The PDK used here is IHP SG13G2 with a modified .lib file: the timing, capacitance and power values were changed, while the .lef, .gds and wire RC files are unchanged. All results below are for the modified .lib, and differ from what the original PDK gives.

## config.mk

```make
export PLATFORM = ihp-sg13g2
export DESIGN_NAME = load_store_unit_flat
export DESIGN_NICKNAME = d
export VERILOG_FILES = /design/src/rtl/rv32i_lsu_pkg.sv /design/src/rtl/load_store_unit_if.sv /design/src/rtl/lsu_align.sv /design/src/rtl/load_store_unit.sv /design/src/flat_wrapper.sv
export SDC_FILE = /design/constraint.sdc
export NUM_CORES = 1
export LEC_CHECK = 0
export BUFFER_PORTS_ARGS = -buffer_cell sg13g2_buf_2
export CAP_MARGIN = 30
export CORE_ASPECT_RATIO = 1.2
export CORE_MARGIN = 20
export CORE_UTILIZATION = 55
export DETAILED_ROUTE_END_ITERATION = 10
export GPL_TIMING_DRIVEN = 0
export LIB_FILES = /design/modified/sg13g2_stdcell_typ_1p20V_25C.lib
export PLACE_DENSITY = 0.87
export RECOVER_POWER = 50
export SYNTH_ARGS = -nofsm -noshare
export SYNTH_HDL_FRONTEND = slang
export SYNTH_SLANG_ARGS = --single-unit
```

## constraint.sdc

```tcl
create_clock -name clk -period 1.2 [get_ports clk]
set_input_delay 0.12 -clock clk [delete_from_list [all_inputs] [get_ports clk]]
set_output_delay 0.12 -clock clk [all_outputs]
set_load 0.02 [all_outputs]
```

## src/rtl/rv32i_lsu_pkg.sv

```systemverilog
// Shared definitions for the RV32I load/store unit: FSM state codes,
// Funct3 access-size codes, byte-enable patterns and small helpers.
package rv32i_lsu_pkg;

  typedef logic [1:0] lsu_state_t;

  localparam lsu_state_t ST_IDLE = 2'd0;
  localparam lsu_state_t ST_REQ  = 2'd1;
  localparam lsu_state_t ST_RSP  = 2'd2;
  localparam lsu_state_t ST_DONE = 2'd3;

  localparam logic [2:0] F3_B  = 3'b000;
  localparam logic [2:0] F3_H  = 3'b001;
  localparam logic [2:0] F3_W  = 3'b010;
  localparam logic [2:0] F3_BU = 3'b100;
  localparam logic [2:0] F3_HU = 3'b101;

  localparam logic [3:0] BE_BYTE = 4'b0001;
  localparam logic [3:0] BE_HALF = 4'b0011;
  localparam logic [3:0] BE_WORD = 4'b1111;

  // Unknown Funct3 codes behave as a full word access.
  function automatic logic [2:0] norm_size(input logic [2:0] f3);
    case (f3)
      F3_B, F3_H, F3_W, F3_BU, F3_HU: norm_size = f3;
      default:                        norm_size = F3_W;
    endcase
  endfunction

  // Halfwords need an even address, words a multiple of four.
  function automatic logic is_misaligned(input logic [2:0] f3, input logic [1:0] addr_lo);
    case (norm_size(f3))
      F3_H, F3_HU: is_misaligned = addr_lo[0];
      F3_W:        is_misaligned = (addr_lo != 2'b00);
      default:     is_misaligned = 1'b0;
    endcase
  endfunction

endpackage

```

## src/rtl/load_store_unit_if.sv

```systemverilog
// Data-bus interface between the load/store unit (master) and memory (slave).
//
// Handshake: the master raises BusReq with BusWe/BusAddr/BusWData/BusBe and
// keeps all of them stable until the cycle BusGnt is high; that cycle is the
// transfer. A write completes with the grant (BusErr sampled with BusGnt). A
// read completes on the first cycle with BusRValid high at or after the grant
// (BusErr sampled with BusRValid). Responses outside a pending access are
// ignored by the master.
interface load_store_unit_if;
  logic        BusReq;
  logic        BusWe;
  logic [31:0] BusAddr;
  logic [31:0] BusWData;
  logic [3:0]  BusBe;
  logic        BusGnt;
  logic        BusRValid;
  logic [31:0] BusRData;
  logic        BusErr;

  modport master (
    output BusReq, BusWe, BusAddr, BusWData, BusBe,
    input  BusGnt, BusRValid, BusRData, BusErr
  );

  modport slave (
    input  BusReq, BusWe, BusAddr, BusWData, BusBe,
    output BusGnt, BusRValid, BusRData, BusErr
  );
endinterface

```

## src/rtl/lsu_align.sv

```systemverilog
// Combinational lane steering: store byte enables and replicated store data,
// plus load lane extraction with sign/zero extension.
module lsu_align
  import rv32i_lsu_pkg::*;
(
  input  logic [2:0]  funct3,
  input  logic [1:0]  addr_lo,
  input  logic [31:0] store_data,
  input  logic [31:0] bus_rdata,
  output logic [3:0]  bus_be,
  output logic [31:0] bus_wdata,
  output logic [31:0] load_data
);

  logic [2:0]  size;
  logic [31:0] shifted;
  logic [7:0]  lane_b;
  logic [15:0] lane_h;

  // Halfword lane uses addr[1] only, so an odd halfword address never
  // straddles lanes when alignment is not trapped.
  always_comb begin
    size      = norm_size(funct3);
    shifted   = bus_rdata >> {addr_lo, 3'b000};
    lane_b    = shifted[7:0];
    lane_h    = addr_lo[1] ? bus_rdata[31:16] : bus_rdata[15:0];
    bus_be    = BE_WORD;
    bus_wdata = store_data;
    load_data = bus_rdata;
    case (size)
      F3_B: begin
        bus_be    = BE_BYTE << addr_lo;
        bus_wdata = {4{store_data[7:0]}};
        load_data = {{24{lane_b[7]}}, lane_b};
      end
      F3_BU: begin
        bus_be    = BE_BYTE << addr_lo;
        bus_wdata = {4{store_data[7:0]}};
        load_data = {24'd0, lane_b};
      end
      F3_H: begin
        bus_be    = BE_HALF << {addr_lo[1], 1'b0};
        bus_wdata = {2{store_data[15:0]}};
        load_data = {{16{lane_h[15]}}, lane_h};
      end
      F3_HU: begin
        bus_be    = BE_HALF << {addr_lo[1], 1'b0};
        bus_wdata = {2{store_data[15:0]}};
        load_data = {16'd0, lane_h};
      end
      default: begin
        bus_be    = BE_WORD;
        bus_wdata = store_data;
        load_data = bus_rdata;
      end
    endcase
  end

endmodule

```

## src/rtl/load_store_unit.sv

```systemverilog
// Memory-stage load/store unit: stalls the pipeline while a single bus
// access runs through IDLE -> REQ -> (RSP) -> DONE, with timeout abort.
// Optional feature: define LSU_MISALIGN_TRAP_EN to fault misaligned halfword
// and word accesses without touching the bus.
module load_store_unit
  import rv32i_lsu_pkg::*;
#(
  parameter int unsigned TIMEOUT = 255
) (
  input  logic                clk,
  input  logic                rst,
  input  logic                MemReadM,
  input  logic                MemWriteM,
  input  logic [2:0]          Funct3M,
  input  logic [31:0]         ALUResultM,
  input  logic [31:0]         WriteDataM,
  output logic                StallM,
  output logic [31:0]         ReadDataM,
  output logic                ErrM,
  load_store_unit_if.master   bus,
  output lsu_state_t          state_dbg
);

  localparam int CW = (TIMEOUT < 2) ? 1 : $clog2(TIMEOUT + 1);
  localparam logic [CW-1:0] CNT_LAST = CW'(TIMEOUT - 1);

  lsu_state_t  state, next_state;
  logic [CW-1:0] cnt;
  logic        req_q;
  logic [31:0] addr_q, wdata_q, rdata_q;
  logic [2:0]  f3_q;
  logic        we_q, err_q;

  logic        start, illegal, misalign, timeout_hit;
  logic        fin, fin_err, fin_cap;
  logic [31:0] load_data;

  assign start       = (state == ST_IDLE) && (MemReadM || MemWriteM);
  assign illegal     = MemReadM && MemWriteM;
  assign timeout_hit = (TIMEOUT != 0) && (cnt == CNT_LAST);

`ifdef LSU_MISALIGN_TRAP_EN
  assign misalign = is_misaligned(Funct3M, ALUResultM[1:0]);
`else
  assign misalign = 1'b0;
`endif

  lsu_align u_align (
    .funct3     (f3_q),
    .addr_lo    (addr_q[1:0]),
    .store_data (wdata_q),
    .bus_rdata  (bus.BusRData),
    .bus_be     (bus.BusBe),
    .bus_wdata  (bus.BusWData),
    .load_data  (load_data)
  );

  // Next-state decode; a completing response wins over a same-cycle timeout.
  always_comb begin
    next_state = state;
    fin        = 1'b0;
    fin_err    = 1'b0;
    fin_cap    = 1'b0;
    case (state)
      ST_IDLE: begin
        if (start) begin
          if (illegal || misalign) begin
            next_state = ST_DONE;
            fin        = 1'b1;
            fin_err    = 1'b1;
          end else begin
            next_state = ST_REQ;
          end
        end
      end
      ST_REQ: begin
        if (bus.BusGnt && we_q) begin
          next_state = ST_DONE;
          fin        = 1'b1;
          fin_err    = bus.BusErr;
        end else if (bus.BusGnt && bus.BusRValid) begin
          next_state = ST_DONE;
          fin        = 1'b1;
          fin_cap    = 1'b1;
          fin_err    = bus.BusErr;
        end else if (timeout_hit) begin
          next_state = ST_DONE;
          fin        = 1'b1;
          fin_err    = 1'b1;
        end else if (bus.BusGnt) begin
          next_state = ST_RSP;
        end
      end
      ST_RSP: begin
        if (bus.BusRValid) begin
          next_state = ST_DONE;
          fin        = 1'b1;
          fin_cap    = 1'b1;
          fin_err    = bus.BusErr;
        end else if (timeout_hit) begin
          next_state = ST_DONE;
          fin        = 1'b1;
          fin_err    = 1'b1;
        end
      end
      default: next_state = ST_IDLE;
    endcase
  end

  // State, counter, request, request latches and result registers.
  always_ff @(posedge clk) begin
    if (!rst) begin
      state   <= ST_IDLE;
      cnt     <= '0;
      req_q   <= 1'b0;
      addr_q  <= '0;
      wdata_q <= '0;
      f3_q    <= F3_W;
      we_q    <= 1'b0;
      rdata_q <= '0;
      err_q   <= 1'b0;
    end else begin
      state <= next_state;
      req_q <= (next_state == ST_REQ);
      if (state == ST_IDLE) begin
        cnt <= '0;
      end else if (state == ST_REQ || state == ST_RSP) begin
        cnt <= cnt + CW'(1);
      end
      if (start) begin
        addr_q  <= ALUResultM;
        wdata_q <= WriteDataM;
        f3_q    <= Funct3M;
        we_q    <= MemWriteM;
      end
      if (fin) begin
        err_q   <= fin_err;
        rdata_q <= (fin_cap && !fin_err) ? load_data : 32'd0;
      end else if (state == ST_DONE) begin
        err_q   <= 1'b0;
        rdata_q <= 32'd0;
      end
    end
  end

  assign bus.BusReq  = req_q;
  assign bus.BusWe   = we_q;
  assign bus.BusAddr = {addr_q[31:2], 2'b00};

  // IDLE stalls combinationally as soon as an access shows up; DONE releases.
  always_comb begin
    StallM = 1'b0;
    case (state)
      ST_IDLE: StallM = MemReadM || MemWriteM;
      ST_REQ,
      ST_RSP:  StallM = 1'b1;
      default: StallM = 1'b0;
    endcase
  end

  assign ReadDataM = rdata_q;
  assign ErrM      = err_q;
  assign state_dbg = state;

endmodule

```

## src/flat_wrapper.sv

```systemverilog
// flat-port wrapper written by rule: the top's interface ports become plain ports
module load_store_unit_flat import rv32i_lsu_pkg::*;
#(
  parameter int unsigned TIMEOUT = 255
)
  (clk, rst, MemReadM, MemWriteM, Funct3M, ALUResultM, WriteDataM, StallM, ReadDataM, ErrM, state_dbg, bus_BusReq, bus_BusWe, bus_BusAddr, bus_BusWData, bus_BusBe, bus_BusGnt, bus_BusRValid, bus_BusRData, bus_BusErr);
  load_store_unit_if bus_i ();
  input  logic clk;
  input  logic rst;
  input  logic MemReadM;
  input  logic MemWriteM;
  input  logic [2:0] Funct3M;
  input  logic [31:0] ALUResultM;
  input  logic [31:0] WriteDataM;
  output logic StallM;
  output logic [31:0] ReadDataM;
  output logic ErrM;
  output lsu_state_t state_dbg;
  output wire logic [$bits(bus_i.BusReq)-1:0] bus_BusReq;
  output wire logic [$bits(bus_i.BusWe)-1:0] bus_BusWe;
  output wire logic [$bits(bus_i.BusAddr)-1:0] bus_BusAddr;
  output wire logic [$bits(bus_i.BusWData)-1:0] bus_BusWData;
  output wire logic [$bits(bus_i.BusBe)-1:0] bus_BusBe;
  input wire logic [$bits(bus_i.BusGnt)-1:0] bus_BusGnt;
  input wire logic [$bits(bus_i.BusRValid)-1:0] bus_BusRValid;
  input wire logic [$bits(bus_i.BusRData)-1:0] bus_BusRData;
  input wire logic [$bits(bus_i.BusErr)-1:0] bus_BusErr;
  assign bus_BusReq = bus_i.BusReq;
  assign bus_BusWe = bus_i.BusWe;
  assign bus_BusAddr = bus_i.BusAddr;
  assign bus_BusWData = bus_i.BusWData;
  assign bus_BusBe = bus_i.BusBe;
  assign bus_i.BusGnt = bus_BusGnt;
  assign bus_i.BusRValid = bus_BusRValid;
  assign bus_i.BusRData = bus_BusRData;
  assign bus_i.BusErr = bus_BusErr;
  load_store_unit #(.TIMEOUT(TIMEOUT)) u_core (.clk(clk), .rst(rst), .MemReadM(MemReadM), .MemWriteM(MemWriteM), .Funct3M(Funct3M), .ALUResultM(ALUResultM), .WriteDataM(WriteDataM), .StallM(StallM), .ReadDataM(ReadDataM), .ErrM(ErrM), .bus(bus_i), .state_dbg(state_dbg));
endmodule
```

## ihp-sg13g2_excerpts/config.mk

```make
# From ihp-sg13g2/config.mk (excerpt)
# The design's config.mk overrides what is set with ?=.
export DONT_USE_CELLS += \
sg13g2_lgcp_1 \
sg13g2_sighold \
sg13g2_slgcp_1 \
sg13g2_dfrbp_2
export MIN_ROUTING_LAYER    ?= Metal2
export MAX_ROUTING_LAYER    ?= Metal5
```

## ihp-sg13g2_excerpts/tech.lef

```lef
# From ihp-sg13g2/lef/sg13g2_tech.lef (excerpt)
LAYER Metal2
  TYPE ROUTING ;
  DIRECTION VERTICAL ;
  PITCH 0.48 ;
  WIDTH 0.20 ;
END Metal2
LAYER Metal3
  TYPE ROUTING ;
  DIRECTION HORIZONTAL ;
  PITCH 0.42 ;
  WIDTH 0.20 ;
END Metal3
LAYER Metal4
  TYPE ROUTING ;
  DIRECTION VERTICAL ;
  PITCH 0.48 ;
  WIDTH 0.20 ;
END Metal4
LAYER Metal5
  TYPE ROUTING ;
  DIRECTION HORIZONTAL ;
  PITCH 0.42 ;
  WIDTH 0.20 ;
END Metal5
# From ihp-sg13g2/lef/sg13g2_stdcell.lef (excerpt)
SITE CoreSite
  CLASS CORE ;
  SIZE 0.48 BY 3.78 ;
END CoreSite
```

## ihp-sg13g2_excerpts/setRC.tcl

```tcl
# From ihp-sg13g2/setRC.tcl (excerpt)
# kohm/um and pF/um, for estimates until the routed wires are extracted.
set_layer_rc -layer Metal2 -resistance 2.53519E-03 -capacitance 1.69121E-04
set_layer_rc -layer Metal3 -resistance 1.54329E-03 -capacitance 1.82832E-04
set_layer_rc -layer Metal4 -resistance 6.31424E-04 -capacitance 1.66454E-04
set_layer_rc -layer Metal5 -resistance 6.84051E-04 -capacitance 8.57431E-05
set_wire_rc -signal -resistance 2.07259E-03 -capacitance 1.73072E-04
set_wire_rc -clock -resistance 2.48603E-03 -capacitance 1.44812E-04
```

## ihp-sg13g2_excerpts/modified/cells.lib

```liberty
/* modified .lib: these are not the original PDK's values */
/* Excerpt of the modified library that the flow read. Cells: for some kinds of gate, the type with
   the most total area after synthesis of the first run. Some cells of the worst setup path after
   layout of the first run are included. Delay tables are given for some arcs of that path, cut to
   the rows and columns near its slews and loads. The other tables are samples, cut to their first
   index points. Other cells, attributes and tables are omitted. */
/* /design/modified/sg13g2_stdcell_typ_1p20V_25C.lib (modified) */
library (sg13g2_stdcell_typ_1p20V_25C) {
  delay_model : table_lookup;
  capacitive_load_unit (1,pf);
  leakage_power_unit : "1pW";
  time_unit : "1ns";
  voltage_unit : "1V";
  input_threshold_pct_fall : 50;
  input_threshold_pct_rise : 50;
  nom_voltage : 1.2;
  output_threshold_pct_fall : 50;
  output_threshold_pct_rise : 50;
  slew_lower_threshold_pct_fall : 20;
  slew_lower_threshold_pct_rise : 20;
  slew_upper_threshold_pct_fall : 80;
  slew_upper_threshold_pct_rise : 80;
  power_lut_template (POWER_7x7ds1) {
    variable_1 : input_transition_time;
    variable_2 : total_output_net_capacitance;
  }
  lu_table_template (TIMING_DELAY_7x7ds1) {
    variable_1 : input_net_transition;
    variable_2 : total_output_net_capacitance;
  }
  power_lut_template (passive_POWER_7x1ds1) {
    variable_1 : input_transition_time;
  }
  cell (sg13g2_a21oi_1) {
    area : 9.072;
    cell_leakage_power : 228.954;
    pin (Y) {
      direction : "output";
      function : "!((A1*A2)+B1)";
      timing () {
        related_pin : "A1";
        timing_sense : negative_unate;
        timing_type : combinational;
        cell_rise (TIMING_DELAY_7x7ds1) {
          index_1 ("0.0186, 0.0966");
          index_2 ("0.001, 0.0234");
          values ( \
            "0.03659, 0.139388", \
            "0.0566653, 0.164706" \
          );
        }
      }
      internal_power () {
        related_pin : "B1";
        rise_power (POWER_7x7ds1) {
          index_1 ("0.0186, 0.0966, 0.174");
          index_2 ("0.001, 0.0234");
          values ( \
            "0.00275597, 0.00330585", \
            "0.00268293, 0.00300001", \
            "0.00287217, 0.00290594" \
          );
        }
      }
    }
    pin (A1) {
      direction : "input";
      capacitance : 0.00343587;
    }
    pin (A2) {
      direction : "input";
      capacitance : 0.00347642;
    }
    pin (B1) {
      direction : "input";
      capacitance : 0.00328125;
    }
  }
  cell (sg13g2_and2_1) {
    area : 9.072;
    cell_leakage_power : 174.765;
    pin (X) {
      direction : "output";
      function : "(A*B)";
      timing () {
        related_pin : "A";
        timing_sense : positive_unate;
        timing_type : combinational;
        cell_rise (TIMING_DELAY_7x7ds1) {
          index_1 ("0.0186, 0.0966");
          index_2 ("0.001, 0.0234");
          values ( \
            "0.0417674, 0.0851017", \
            "0.0620469, 0.105994" \
          );
        }
      }
    }
    pin (A) {
      direction : "input";
      capacitance : 0.00269511;
    }
    pin (B) {
      direction : "input";
      capacitance : 0.00268829;
    }
  }
  cell (sg13g2_buf_1) {
    area : 7.2576;
    cell_leakage_power : 109.214;
    pin (X) {
      direction : "output";
      function : "A";
      timing () {
        related_pin : "A";
        timing_sense : positive_unate;
        timing_type : combinational;
        cell_fall (TIMING_DELAY_7x7ds1) {
          index_1 ("0.0186, 0.0966, 0.174");
          index_2 ("0.039, 0.0648");
          values ( \
            "0.0856644, 0.120101", \
            "0.106251, 0.140715", \
            "0.119113, 0.153669" \
          );
        }
      }
    }
    pin (A) {
      direction : "input";
      capacitance : 0.00244446;
    }
  }
  cell (sg13g2_dfrbpq_1) {
    area : 48.9888;
    cell_leakage_power : 530.937;
    pin (Q) {
      direction : "output";
      function : "IQ";
      timing () {
        related_pin : "CLK";
        timing_sense : non_unate;
        timing_type : rising_edge;
        cell_fall (TIMING_DELAY_7x7ds1) {
          index_1 ("0.0186, 0.0966");
          index_2 ("0.001, 0.0234");
          values ( \
            "0.0956567, 0.129653", \
            "0.118974, 0.153049" \
          );
        }
      }
    }
    pin (CLK) {
      direction : "input";
      capacitance : 0.00271429;
      internal_power () {
        rise_power (passive_POWER_7x1ds1) {
          index_1 ("0.0186, 0.0966, 0.174");
          values ( \
            "0.0140294, 0.0135388, 0.0135724" \
          );
        }
      }
    }
    pin (D) {
      direction : "input";
      capacitance : 0.00139123;
    }
    pin (RESET_B) {
      direction : "input";
      capacitance : 0.00498493;
    }
    ff (IQ,IQN) {
      clear : "RESET_B'";
      clocked_on : "CLK";
      next_state : "D";
    }
  }
  cell (sg13g2_inv_1) {
    area : 5.4432;
    cell_leakage_power : 74.9738;
    pin (Y) {
      direction : "output";
      function : "!(A)";
      timing () {
        related_pin : "A";
        timing_sense : negative_unate;
        timing_type : combinational;
        cell_rise (TIMING_DELAY_7x7ds1) {
          index_1 ("0.0186, 0.0966");
          index_2 ("0.001, 0.0234");
          values ( \
            "0.0154235, 0.0636727", \
            "0.0298751, 0.0955342" \
          );
        }
      }
    }
    pin (A) {
      direction : "input";
      capacitance : 0.00361299;
    }
  }
  cell (sg13g2_mux2_1) {
    area : 18.144;
    cell_leakage_power : 298.07;
    pin (X) {
      direction : "output";
      function : "(!S*A0)+(S*A1)";
      timing () {
        related_pin : "A0";
        timing_sense : positive_unate;
        timing_type : combinational;
        cell_rise (TIMING_DELAY_7x7ds1) {
          index_1 ("0.0186, 0.0966");
          index_2 ("0.001, 0.0234, 0.039");
          values ( \
            "0.0660981, 0.125182, 0.16232", \
            "0.0958103, 0.155173, 0.192392" \
          );
        }
      }
    }
    pin (A0) {
      direction : "input";
      capacitance : 0.00389277;
    }
    pin (A1) {
      direction : "input";
      capacitance : 0.00403845;
    }
    pin (S) {
      direction : "input";
      capacitance : 0.00707043;
    }
  }
  cell (sg13g2_nand2_1) {
    area : 7.2576;
    cell_leakage_power : 112.119;
    pin (Y) {
      direction : "output";
      function : "!(A*B)";
      timing () {
        related_pin : "B";
        timing_sense : negative_unate;
        timing_type : combinational;
        cell_fall (TIMING_DELAY_7x7ds1) {
          index_1 ("0.0966, 0.174, 0.3294");
          index_2 ("0.001, 0.0234, 0.039");
          values ( \
            "0.04298, 0.118843, 0.16526", \
            "0.0532593, 0.141378, 0.190081", \
            "0.0664798, 0.178262, 0.23306" \
          );
        }
      }
      internal_power () {
        related_pin : "B";
        rise_power (POWER_7x7ds1) {
          index_1 ("0.0186, 0.0966, 0.174");
          index_2 ("0.001, 0.0234");
          values ( \
            "0.0020716, 0.00222829", \
            "0.00190959, 0.00208372", \
            "0.00203314, 0.00201823" \
          );
        }
      }
    }
    pin (A) {
      direction : "input";
      capacitance : 0.00277049;
    }
    pin (B) {
      direction : "input";
      capacitance : 0.002859;
    }
  }
  cell (sg13g2_nor2_2) {
    area : 10.8864;
    pin (Y) {
      direction : "output";
      function : "!(A+B)";
      timing () {
        related_pin : "A";
        timing_sense : negative_unate;
        timing_type : combinational;
        cell_rise (TIMING_DELAY_7x7ds1) {
          index_1 ("0.0186, 0.0966");
          index_2 ("0.001, 0.0234, 0.039");
          values ( \
            "0.036243, 0.0977068, 0.139435", \
            "0.0577099, 0.125946, 0.168407" \
          );
        }
      }
    }
    pin (A) {
      direction : "input";
      capacitance : 0.00812465;
    }
    pin (B) {
      direction : "input";
      capacitance : 0.00784605;
    }
  }
  cell (sg13g2_nor2b_1) {
    area : 9.072;
    cell_leakage_power : 149.797;
    pin (Y) {
      direction : "output";
      function : "!(A+!B_N)";
    }
    pin (A) {
      direction : "input";
      capacitance : 0.00409287;
    }
    pin (B_N) {
      direction : "input";
      capacitance : 0.0031723;
    }
  }
  cell (sg13g2_o21ai_1) {
    area : 9.072;
    cell_leakage_power : 134.238;
    pin (Y) {
      direction : "output";
      function : "!((A1+A2)*B1)";
      timing () {
        related_pin : "A1";
        timing_sense : negative_unate;
        timing_type : combinational;
        cell_rise (TIMING_DELAY_7x7ds1) {
          index_1 ("0.0186, 0.0966, 0.174");
          index_2 ("0.001, 0.0234");
          values ( \
            "0.0668415, 0.223627", \
            "0.0953483, 0.256032", \
            "0.113884, 0.283765" \
          );
        }
      }
    }
    pin (A1) {
      direction : "input";
      capacitance : 0.00316926;
    }
    pin (A2) {
      direction : "input";
      capacitance : 0.00314016;
    }
    pin (B1) {
      direction : "input";
      capacitance : 0.00301705;
    }
  }
  cell (sg13g2_or4_1) {
    area : 14.5152;
    cell_leakage_power : 119.145;
    pin (X) {
      direction : "output";
      function : "(A+B+C+D)";
      timing () {
        related_pin : "A";
        timing_sense : positive_unate;
        timing_type : combinational;
        cell_rise (TIMING_DELAY_7x7ds1) {
          index_1 ("0.0186, 0.0966, 0.174");
          index_2 ("0.001, 0.0234");
          values ( \
            "0.049987, 0.101521", \
            "0.0818662, 0.133287", \
            "0.103895, 0.15623" \
          );
        }
      }
    }
    pin (A) {
      direction : "input";
      capacitance : 0.00323481;
    }
    pin (B) {
      direction : "input";
      capacitance : 0.00312144;
    }
    pin (C) {
      direction : "input";
      capacitance : 0.00308049;
    }
    pin (D) {
      direction : "input";
      capacitance : 0.00297786;
    }
  }
  cell (sg13g2_tiehi) {
    area : 7.2576;
    cell_leakage_power : 92.3251;
    pin (L_HI) {
      direction : "output";
      function : "1";
    }
  }
  cell (sg13g2_xnor2_1) {
    area : 14.5152;
    cell_leakage_power : 188.924;
    pin (Y) {
      direction : "output";
      function : "!(A^B)";
      timing () {
        related_pin : "A";
        timing_sense : non_unate;
        timing_type : combinational;
        cell_rise (TIMING_DELAY_7x7ds1) {
          index_1 ("0.0186, 0.0966");
          index_2 ("0.001, 0.0234, 0.039");
          values ( \
            "0.0571159, 0.195736, 0.290164", \
            "0.0860347, 0.229512, 0.324323" \
          );
        }
      }
    }
    pin (A) {
      direction : "input";
      capacitance : 0.00579044;
    }
    pin (B) {
      direction : "input";
      capacitance : 0.00524096;
    }
  }
}
```

The following results are with the modified .lib, not the original.
# Use of the excerpt's cells after synthesis of the first run
# synth_cell_usage
cell_type	n	total_area_um2
dfrbpq_1	112	5486.7
a21oi_1	108	979.8
nand2_1	109	791.1
buf_1	78	566.1
mux2_1	16	290.3
nor2b_1	22	199.6
o21ai_1	17	154.2
and2_1	8	72.6
xnor2_1	4	58.1
inv_1	7	38.1
or4_1	2	29.0
nor2_2	1	10.9
tiehi	1	7.3
other types (20)	196	2209.2
all cells	681	10892.9

# Worst setup path after layout of the first run, arc by arc
# Extracted parasitics: loads include the wires, and delays are computed at the effective capacitance, not at the whole load.
# layout_launch
kind	flip-flop to flip-flop
launch_clock_arrival_ns	0.1679
# layout_path_arcs
cell_type	arc	edges	wire_delay_in_ns	in_slew_ns	output_load_pF	cell_delay_ns	out_arrival_ns
dfrbpq_1	CLK->Q	rise->fall	0.0000	0.0156	0.0142	0.1147	0.2825
buf_4	A->X	fall->fall	0.0001	0.0320	0.0100	0.0450	0.3277
buf_1	A->X	fall->fall	0.0000	0.0138	0.0409	0.0866	0.4144
nor2_2	A->Y	fall->rise	0.0004	0.0787	0.0222	0.1159	0.5306
nor2b_1	B_N->Y	rise->rise	0.0003	0.1006	0.0039	0.1137	0.6446
buf_2	A->X	rise->rise	0.0000	0.0482	0.0510	0.0875	0.7321
buf_2	A->X	rise->rise	0.0008	0.0662	0.0146	0.0599	0.7928
buf_1	A->X	rise->rise	0.0001	0.0249	0.0458	0.1076	0.9005
buf_2	A->X	rise->rise	0.0012	0.1149	0.0255	0.0821	0.9838
buf_1	A->X	rise->rise	0.0007	0.0382	0.0430	0.1068	1.0913
nand2_1	B->Y	rise->fall	0.0006	0.1081	0.0072	0.0659	1.1578
a21oi_1	A1->Y	fall->rise	0.0001	0.0429	0.0037	0.0552	1.2132
# layout_path_end
arrival_ns	1.2132
required_time_ns	1.2950
setup_slack_ns	0.0818

The following results are with the modified .lib, not the original.
==> results.sh, run 1 <==
export IMPL_status="complete, but fails checks"
export IMPL_violations="max-fanout violations"
export IMPL_path_delay_family="buffers and inverters"
export IMPL_die_h_um=194.2
export IMPL_cp_start_kind="flip-flop"
export IMPL_cp_slowest_cell="nor2_2"
export IMPL_worstPathMaxFanout=8
export IMPL_min_from="ALUResultM[18]"
export IMPL_fanout_violations=1
export IMPL_r2r_end="u_core.wdata_q[18]"
export IMPL_swShare_pct=19.54
export IMPL_synth_top_cell_area_share_pct=50.37
export IMPL_fmax_mhz=894.3
export IMPL_n_fill_cell=929
export IMPL_worst_ep_arrival_time_ps=1210
export IMPL_gp_congestion=0.5810
export IMPL_cts_root_buffer="buf_8"
export IMPL_p_leak_nw=541.3
export IMPL_core_area_um2=19380
export IMPL_rrSetupSlack_ps=80
export IMPL_slowest_delay_ps=120
export IMPL_finalSetupViolCount=0
export IMPL_cts_tree="done"
export IMPL_fin_crit_ps=1118
export IMPL_reg2reg_from="u_core.state_dbg[0]"
export IMPL_path_cells="buf_4 -> buf_1 -> nor2_2 -> nor2b_1 -> buf_2 -> buf_2 -> buf_1 -> buf_2 -> buf_1 -> nand2_1 -> a21oi_1"
export IMPL_fin_nets=1171
export IMPL_worst_clock_skew_ps=4.015
export IMPL_pin_count=212
export IMPL_end_kind="flip-flop"
export IMPL_max_slew_margin_pct=88.97
export IMPL_antenna_found_initial=0
export IMPL_drv_slew=0
export IMPL_seqPwrFrac_pct=61.1
export IMPL_worst_ep_required_time_ps=1290
export IMPL_dp_hpwl_um=22700
export IMPL_clock_path_buffers=2
export IMPL_hold_viol_final=0
export IMPL_worstSetupPathType="flip-flop to flip-flop"
export IMPL_cap_violations=0
export IMPL_grt_total_usage_pct=11.48
export IMPL_p_per_area_nw_per_um2=795.4
export IMPL_synth_area_leaders="dfrbpq_1 50%, a21oi_1 9.0%, nand2_1 7.3%"
export IMPL_netlist_area_um2=10890
export IMPL_synth_avg_cell_area_um2=16.00
export IMPL_grt_ovfl_total=0
export IMPL_vias=5824
export IMPL_final_cell_mix="197 x buf_1, 147 x buf_2, 112 x dfrbpq_1, 112 x tiehi, 109 x nand2_1"
export IMPL_wire_per_inst_um=26.39
export IMPL_cts_clk_slew_worst_paths_ps=20
export IMPL_power_switching_w=0.002260
export IMPL_holdPathStages=3
export IMPL_holdWs_ps=59.41
export IMPL_ys_types=33
export IMPL_synth_largest_area_cell="dfrbpq_1"
export IMPL_io_buffer_count=207
export IMPL_internal_power_w=0.009302
export IMPL_insertion_delay_ps=170
export IMPL_start_util_pct=56.22
export IMPL_fin_crit_sh_pct=93.19
export IMPL_grt_max_degree=17
export IMPL_final_common_cell="buf_1"
export IMPL_ant_nets=0
export IMPL_yosysSeqAreaShare_pct=50.37
export IMPL_via_per_inst=5.479
export IMPL_drive_gt1_share_pct=16.09
export IMPL_clock_sinks=112
export IMPL_grt_pass1_vias=5774
export IMPL_htreeDepth=4
export IMPL_peakVddDrop_v=0.008894
export IMPL_min_to="u_core.addr_q[18]"
export IMPL_fin_util_pct=75.01
export IMPL_ys_ff_latch=112
export IMPL_drt_iter0_markers=308
export IMPL_synth_warnings=1
export IMPL_routed_wl_um=28050
export IMPL_fp_dieW_um=168.5
export IMPL_drc=0
export IMPL_tap_cells=0
export IMPL_core_rowCount=40
export IMPL_grt_first_pass_wirelength_um=41190
export IMPL_pwr_share_clk_pct=22.6
export IMPL_dieArea_um2=32710
export IMPL_worst_path_buf_inv=7
export IMPL_syn2layout_area_growth_pct=33.43
export IMPL_drt_first_pass_iters=4
export IMPL_cts_made_buffers=17
export IMPL_hp_class="input port to flip-flop"
export IMPL_antenna_cells=0
export IMPL_r2r_cells=11
export IMPL_power_frac_comb_pct=16.3
export IMPL_tightest_slew_ps=276.5
export IMPL_synthCells=681
per-stage QoR:
stage	setup slack (ps)	std cells	TNS (ps)	power (W)	instance area [um^2]
6_report	81.77	1063	0	0.01156	14540
5_1_grt	-6.114	1063	-7.271	0.01187	14540
4_1_cts	19.54	1060	0	0.01159	14650
3_5_place_dp	50.14	1043	0	0.008974	13900
3_3_place_gp	241.9	1000	0	0.008852	13580
2_1_floorplan	373.0	793	0	0.008298	11710
how the worst max path moves through the flow:
| stage | startpoint | cells after the start | to | slack, ps |
|---|---|---|---|---|
| after floorplan | u_core.cnt[5] | 7 | u_core.ReadDataM[10] | 370 |
| after CTS | u_core.f3_q[1] | 8 | bus_BusWData[22] | 20 |
| after detailed placement | u_core.state_dbg[0] | 11 | u_core.wdata_q[18] | 50 |
| final | u_core.state_dbg[0] | 11 | u_core.wdata_q[18] | 80 |
| after global routing | u_core.state_dbg[0] | 11 | u_core.wdata_q[20] | -6 |
| after global placement | u_core.cnt[5] | 7 | u_core.ReadDataM[8] | 240 |
sequential cells by signal, indices dropped and copies added, names as in the netlist:
| register | cells |
|---|---|
| u_core.f3_q | 3 |
| u_core.ReadDataM | 32 |
| u_core.addr_q | 32 |
| u_core.wdata_q | 32 |
| u_core.bus.BusWe | 1 |
| u_core.cnt | 8 |
| u_core.ErrM | 1 |
| u_core.state_dbg | 2 |
| u_core.bus.BusReq | 1 |
cells by family after synthesis:
group | after synthesis | synth area share, %
XOR/XNOR | 7 | 0.9328
other | 2 | 0.1333
multiplexers | 18 | 3.365
buffers and inverters | 103 | 8.228
AO/OA/AOI/OAI | 195 | 18.23
AND/OR/NAND/NOR | 244 | 18.74
flip-flops | 112 | 50.37
worst register-to-register path, stage by stage (launching register included):
cell      delay [ps]
dfrbpq_1         110
buf_4             50
buf_1             90
nor2_2           120
nor2b_1          110
buf_2             90
buf_2             60
buf_1            110
buf_2             80
buf_1            110
nand2_1           70
a21oi_1           60
cells in the mapped netlist, drive strengths merged:
cell type / n
and2: 8
nand3: 1
a21o: 50
and4: 2
nor2: 18
nand2b: 68
nand4: 2
nand3b: 1
nor4: 2
inv: 7
or4: 2
xnor2: 4
mux4: 2
o21ai: 17
nor2b: 22
a21oi: 108
dfrbpq: 112
tielo: 1
mux2: 16
and3: 3
nor3: 4
or2: 2
nand2: 109
buf: 96
a22oi: 20
tiehi: 1
xor2: 3
per-layer routing:
metal	GRT usage [%]	wire (um)	part of all wire [%]
Metal5	0	0	0
Metal2	31.08	15380	55
Metal4	0.3295	1139	4.1
Metal3	16.53	11540	41
power groups by stage:
stage | clock network [W] | registers [W] | logic, W
CTS | 0.00263 | 0.00707 | 0.00189
detailed placement | 0 | 0.00710 | 0.00188
finish | 0.00261 | 0.00707 | 0.00188
global placement | 0 | 0.00709 | 0.00177
global route | 0.00273 | 0.00709 | 0.00204
floorplan | 0 | 0.00710 | 0.00120
area by class of cell:
class / count / area [um^2] / area share [%]
buffer: 96 / 858.2 / 5.904
clock buffer: 17 / 749.3 / 5.155
inverter: 7 / 38.10 / 0.2621
multi-input combinational: 464 / 4496 / 30.93
sequential: 112 / 5487 / 37.75
tie: 114 / 827.4 / 5.692
timing repair buffer: 253 / 2079 / 14.31
repair_timing:
action | 4_1_cts | 5_1_grt
setup buffers | 0 | 3
gates resized for setup | 1 | 1
setup endpoints to repair | 3 | 33
hold buffers | 0 | 0
cloned | 0 | 0
pin swaps | 0 | 1
Power figures use the tool's default switching activity.
==> inputs of run 2 (changes only) <==
- PLACE_DENSITY: 0.87 -> 0.86
The following results are with the modified .lib, not the original.
==> run 2 against run 1 <==
  * Largest power group unchanged
  * The run still ends with max-fanout violations unresolved
  * Via count is 0.81% lower
  * Non-clock buffer count unchanged
  * Largest cell class unchanged
  * Critical endpoint is now bus_BusWData[23]
  * Die area is the same
  * Sequential power about the same
==> results.sh, run 2 (synthesized netlist as in run 1, its figures left out) <==
export IMPL_fin_setup_tns_ps=0
export IMPL_p_leak_nw=535.1
export IMPL_clock_path_buffers=2
export IMPL_vias=5777
export IMPL_grt_ovfl_total=0
export IMPL_slowest_delay_ps=140
export IMPL_tap_cells=0
export IMPL_rsz0062_at_grt="no"
export IMPL_clock_sinks=112
export IMPL_drive_gt1_share_pct=16.18
export IMPL_insertion_delay_ps=180
export IMPL_wire_per_inst_um=25.95
export IMPL_fanout_violations=1
export IMPL_grt_total_usage_pct=11.41
export IMPL_peakVddDrop_v=0.01523
export IMPL_antenna_found_initial=0
export IMPL_path_cells="buf_1 -> buf_1 -> buf_1 -> buf_2 -> buf_1 -> buf_2 -> mux2_1 -> buf_2"
export IMPL_syn2layout_area_growth_pct=33.44
export IMPL_htreeDepth=4
export IMPL_fin_crit_sh_pct=93.68
export IMPL_drt_iter0_markers=285
export IMPL_grt_pass1_vias=5757
export IMPL_dp_slack_ps=12.88
export IMPL_dieArea_um2=32710
export IMPL_cts_tree="done"
export IMPL_final_cell_mix="196 x buf_1, 148 x buf_2, 112 x dfrbpq_1, 112 x tiehi, 109 x nand2_1"
export IMPL_worst_ep_required_time_ps=1080
export IMPL_die_h_um=194.2
export IMPL_drv_slew=0
export IMPL_worst_ep_arrival_time_ps=1000
export IMPL_end_kind="output port"
export IMPL_core_rowCount=40
export IMPL_violations="max-fanout violations"
export IMPL_p_per_area_nw_per_um2=794.9
export IMPL_drt_first_pass_iters=4
export IMPL_hp_class="input port to flip-flop"
export IMPL_worstSetupPathType="flip-flop to output port"
export IMPL_fin_crit_ps=1124
export IMPL_cts_root_buffer="buf_8"
export IMPL_worst_clock_skew_ps=9.273
export IMPL_via_per_inst=5.435
export IMPL_routed_wl_um=27590
export IMPL_finalSetupViolCount=0
export IMPL_gp_congestion=0.5956
export IMPL_fmax_mhz=889.6
export IMPL_status="complete, but fails checks"
export IMPL_cp_start_kind="flip-flop"
export IMPL_max_slew_margin_pct=89.72
export IMPL_tightest_slew_ps=257.7
export IMPL_io_buffer_count=207
export IMPL_postCtsHoldBufs=0
export IMPL_fin_nets=1171
export IMPL_fp_dieW_um=168.5
export IMPL_cap_violations=0
export IMPL_cts_clk_slew_worst_paths_ps=20
export IMPL_drc=0
export IMPL_path_delay_family="buffers and inverters"
export IMPL_n_fill_cell=942
export IMPL_worstPathMaxFanout=8
export IMPL_worst_path_buf_inv=7
export IMPL_pin_count=212
export IMPL_ant_nets=0
export IMPL_start_util_pct=56.22
export IMPL_final_common_cell="buf_1"
export IMPL_fin_ws_ps=75.86
export IMPL_antenna_cells=0
export IMPL_cpMostUsedCell="buf_1"
export IMPL_core_area_um2=19380
export IMPL_cp_slowest_cell="mux2_1"
export IMPL_grt_max_degree=17
export IMPL_hold_viol_final=0
export IMPL_grt_first_pass_wirelength_um=40980
export IMPL_cts_made_buffers=17
export IMPL_dp_hpwl_um=22550
[run 2: changes by cell type in the layout (fill, tap and decap cells not counted)]
| cell | delta |
|---|---|
| buf_1 | -1 |
| buf_2 | +1 |
[run 2: layout make-up]
class                   instances  area, um^2  area share, %
clock buffers                  17       749.3          5.155
inverters                       7       38.10         0.2621
flip-flops and latches        112        5487          37.74
repair buffers                253        2081          14.32
plain buffers                  96       858.2          5.904
tie cells                     114       827.4          5.691
multi-input cells             464        4496          30.93
[run 2: repair_timing]
action | 4_1_cts | 5_1_grt
endpoints found under the setup margin | 4 | 51
setup buffers | 0 | 3
pin swaps | 0 | 1
hold endpoints to repair | 0 | 0
resized for setup | 1 | 2
[run 2: power by group]
group | total, W | switching, W | internal, W
logic | 0.00187 | 0.00107 | 0.000801
clock network | 0.00261 | 0.00105 | 0.00156
registers | 0.00707 | 0.000128 | 0.00694
total | 0.0116 | 0.00225 | 0.00930
[run 2: worst reg2reg max path: cells and delay by family, from the launching register on]
kind | cells | stage delay, ps
AND/OR/NAND/NOR | 3 | 320
flip-flops | 1 | 110
AO/OA/AOI/OAI | 1 | 70
buffers and inverters | 7 | 560
[run 2: final timing paths]
| kind | slack, ps | endpoint | depth (start not counted) | start |
|---|---|---|---|---|
| setup / recovery | 80 | bus_BusWData[23] | 8 | u_core.f3_q[1] |
| hold / removal | 60 | u_core.wdata_q[1] | 3 | WriteDataM[1] |
| setup reg to reg | 80 | u_core.wdata_q[20] | 11 | u_core.state_dbg[0] |
| hold reg to reg | 190 | u_core.addr_q[26] | 2 | u_core.addr_q[26] |
[run 2: through the flow]
| step | std cells | instance area (um^2) | util (%) | hold slack [ps] | total power [W] |
|---|---|---|---|---|---|
| finish | 1063 | 14540 | 75.02 | 57.69 | 0.01155 |
| global route | 1063 | 14540 | 75.02 | 36.20 | 0.01190 |
| CTS | 1060 | 14650 | 75.59 | 32.96 | 0.01161 |
| detailed placement | 1043 | 13900 | 71.71 | 188.4 | 0.008966 |
| global placement | 1000 | 13580 | 70.10 | 185.8 | 0.008854 |
| floorplan | 793 | 11710 | - | 179.9 | 0.008298 |
[run 2: routing by layer]
metal   vias up  track usage (%)  wire, um
Metal1     2980                -         -
Metal2     2623            30.37     14760
Metal3      171            16.85     11750
Metal5        -                0        38
Metal4        3           0.2578      1036
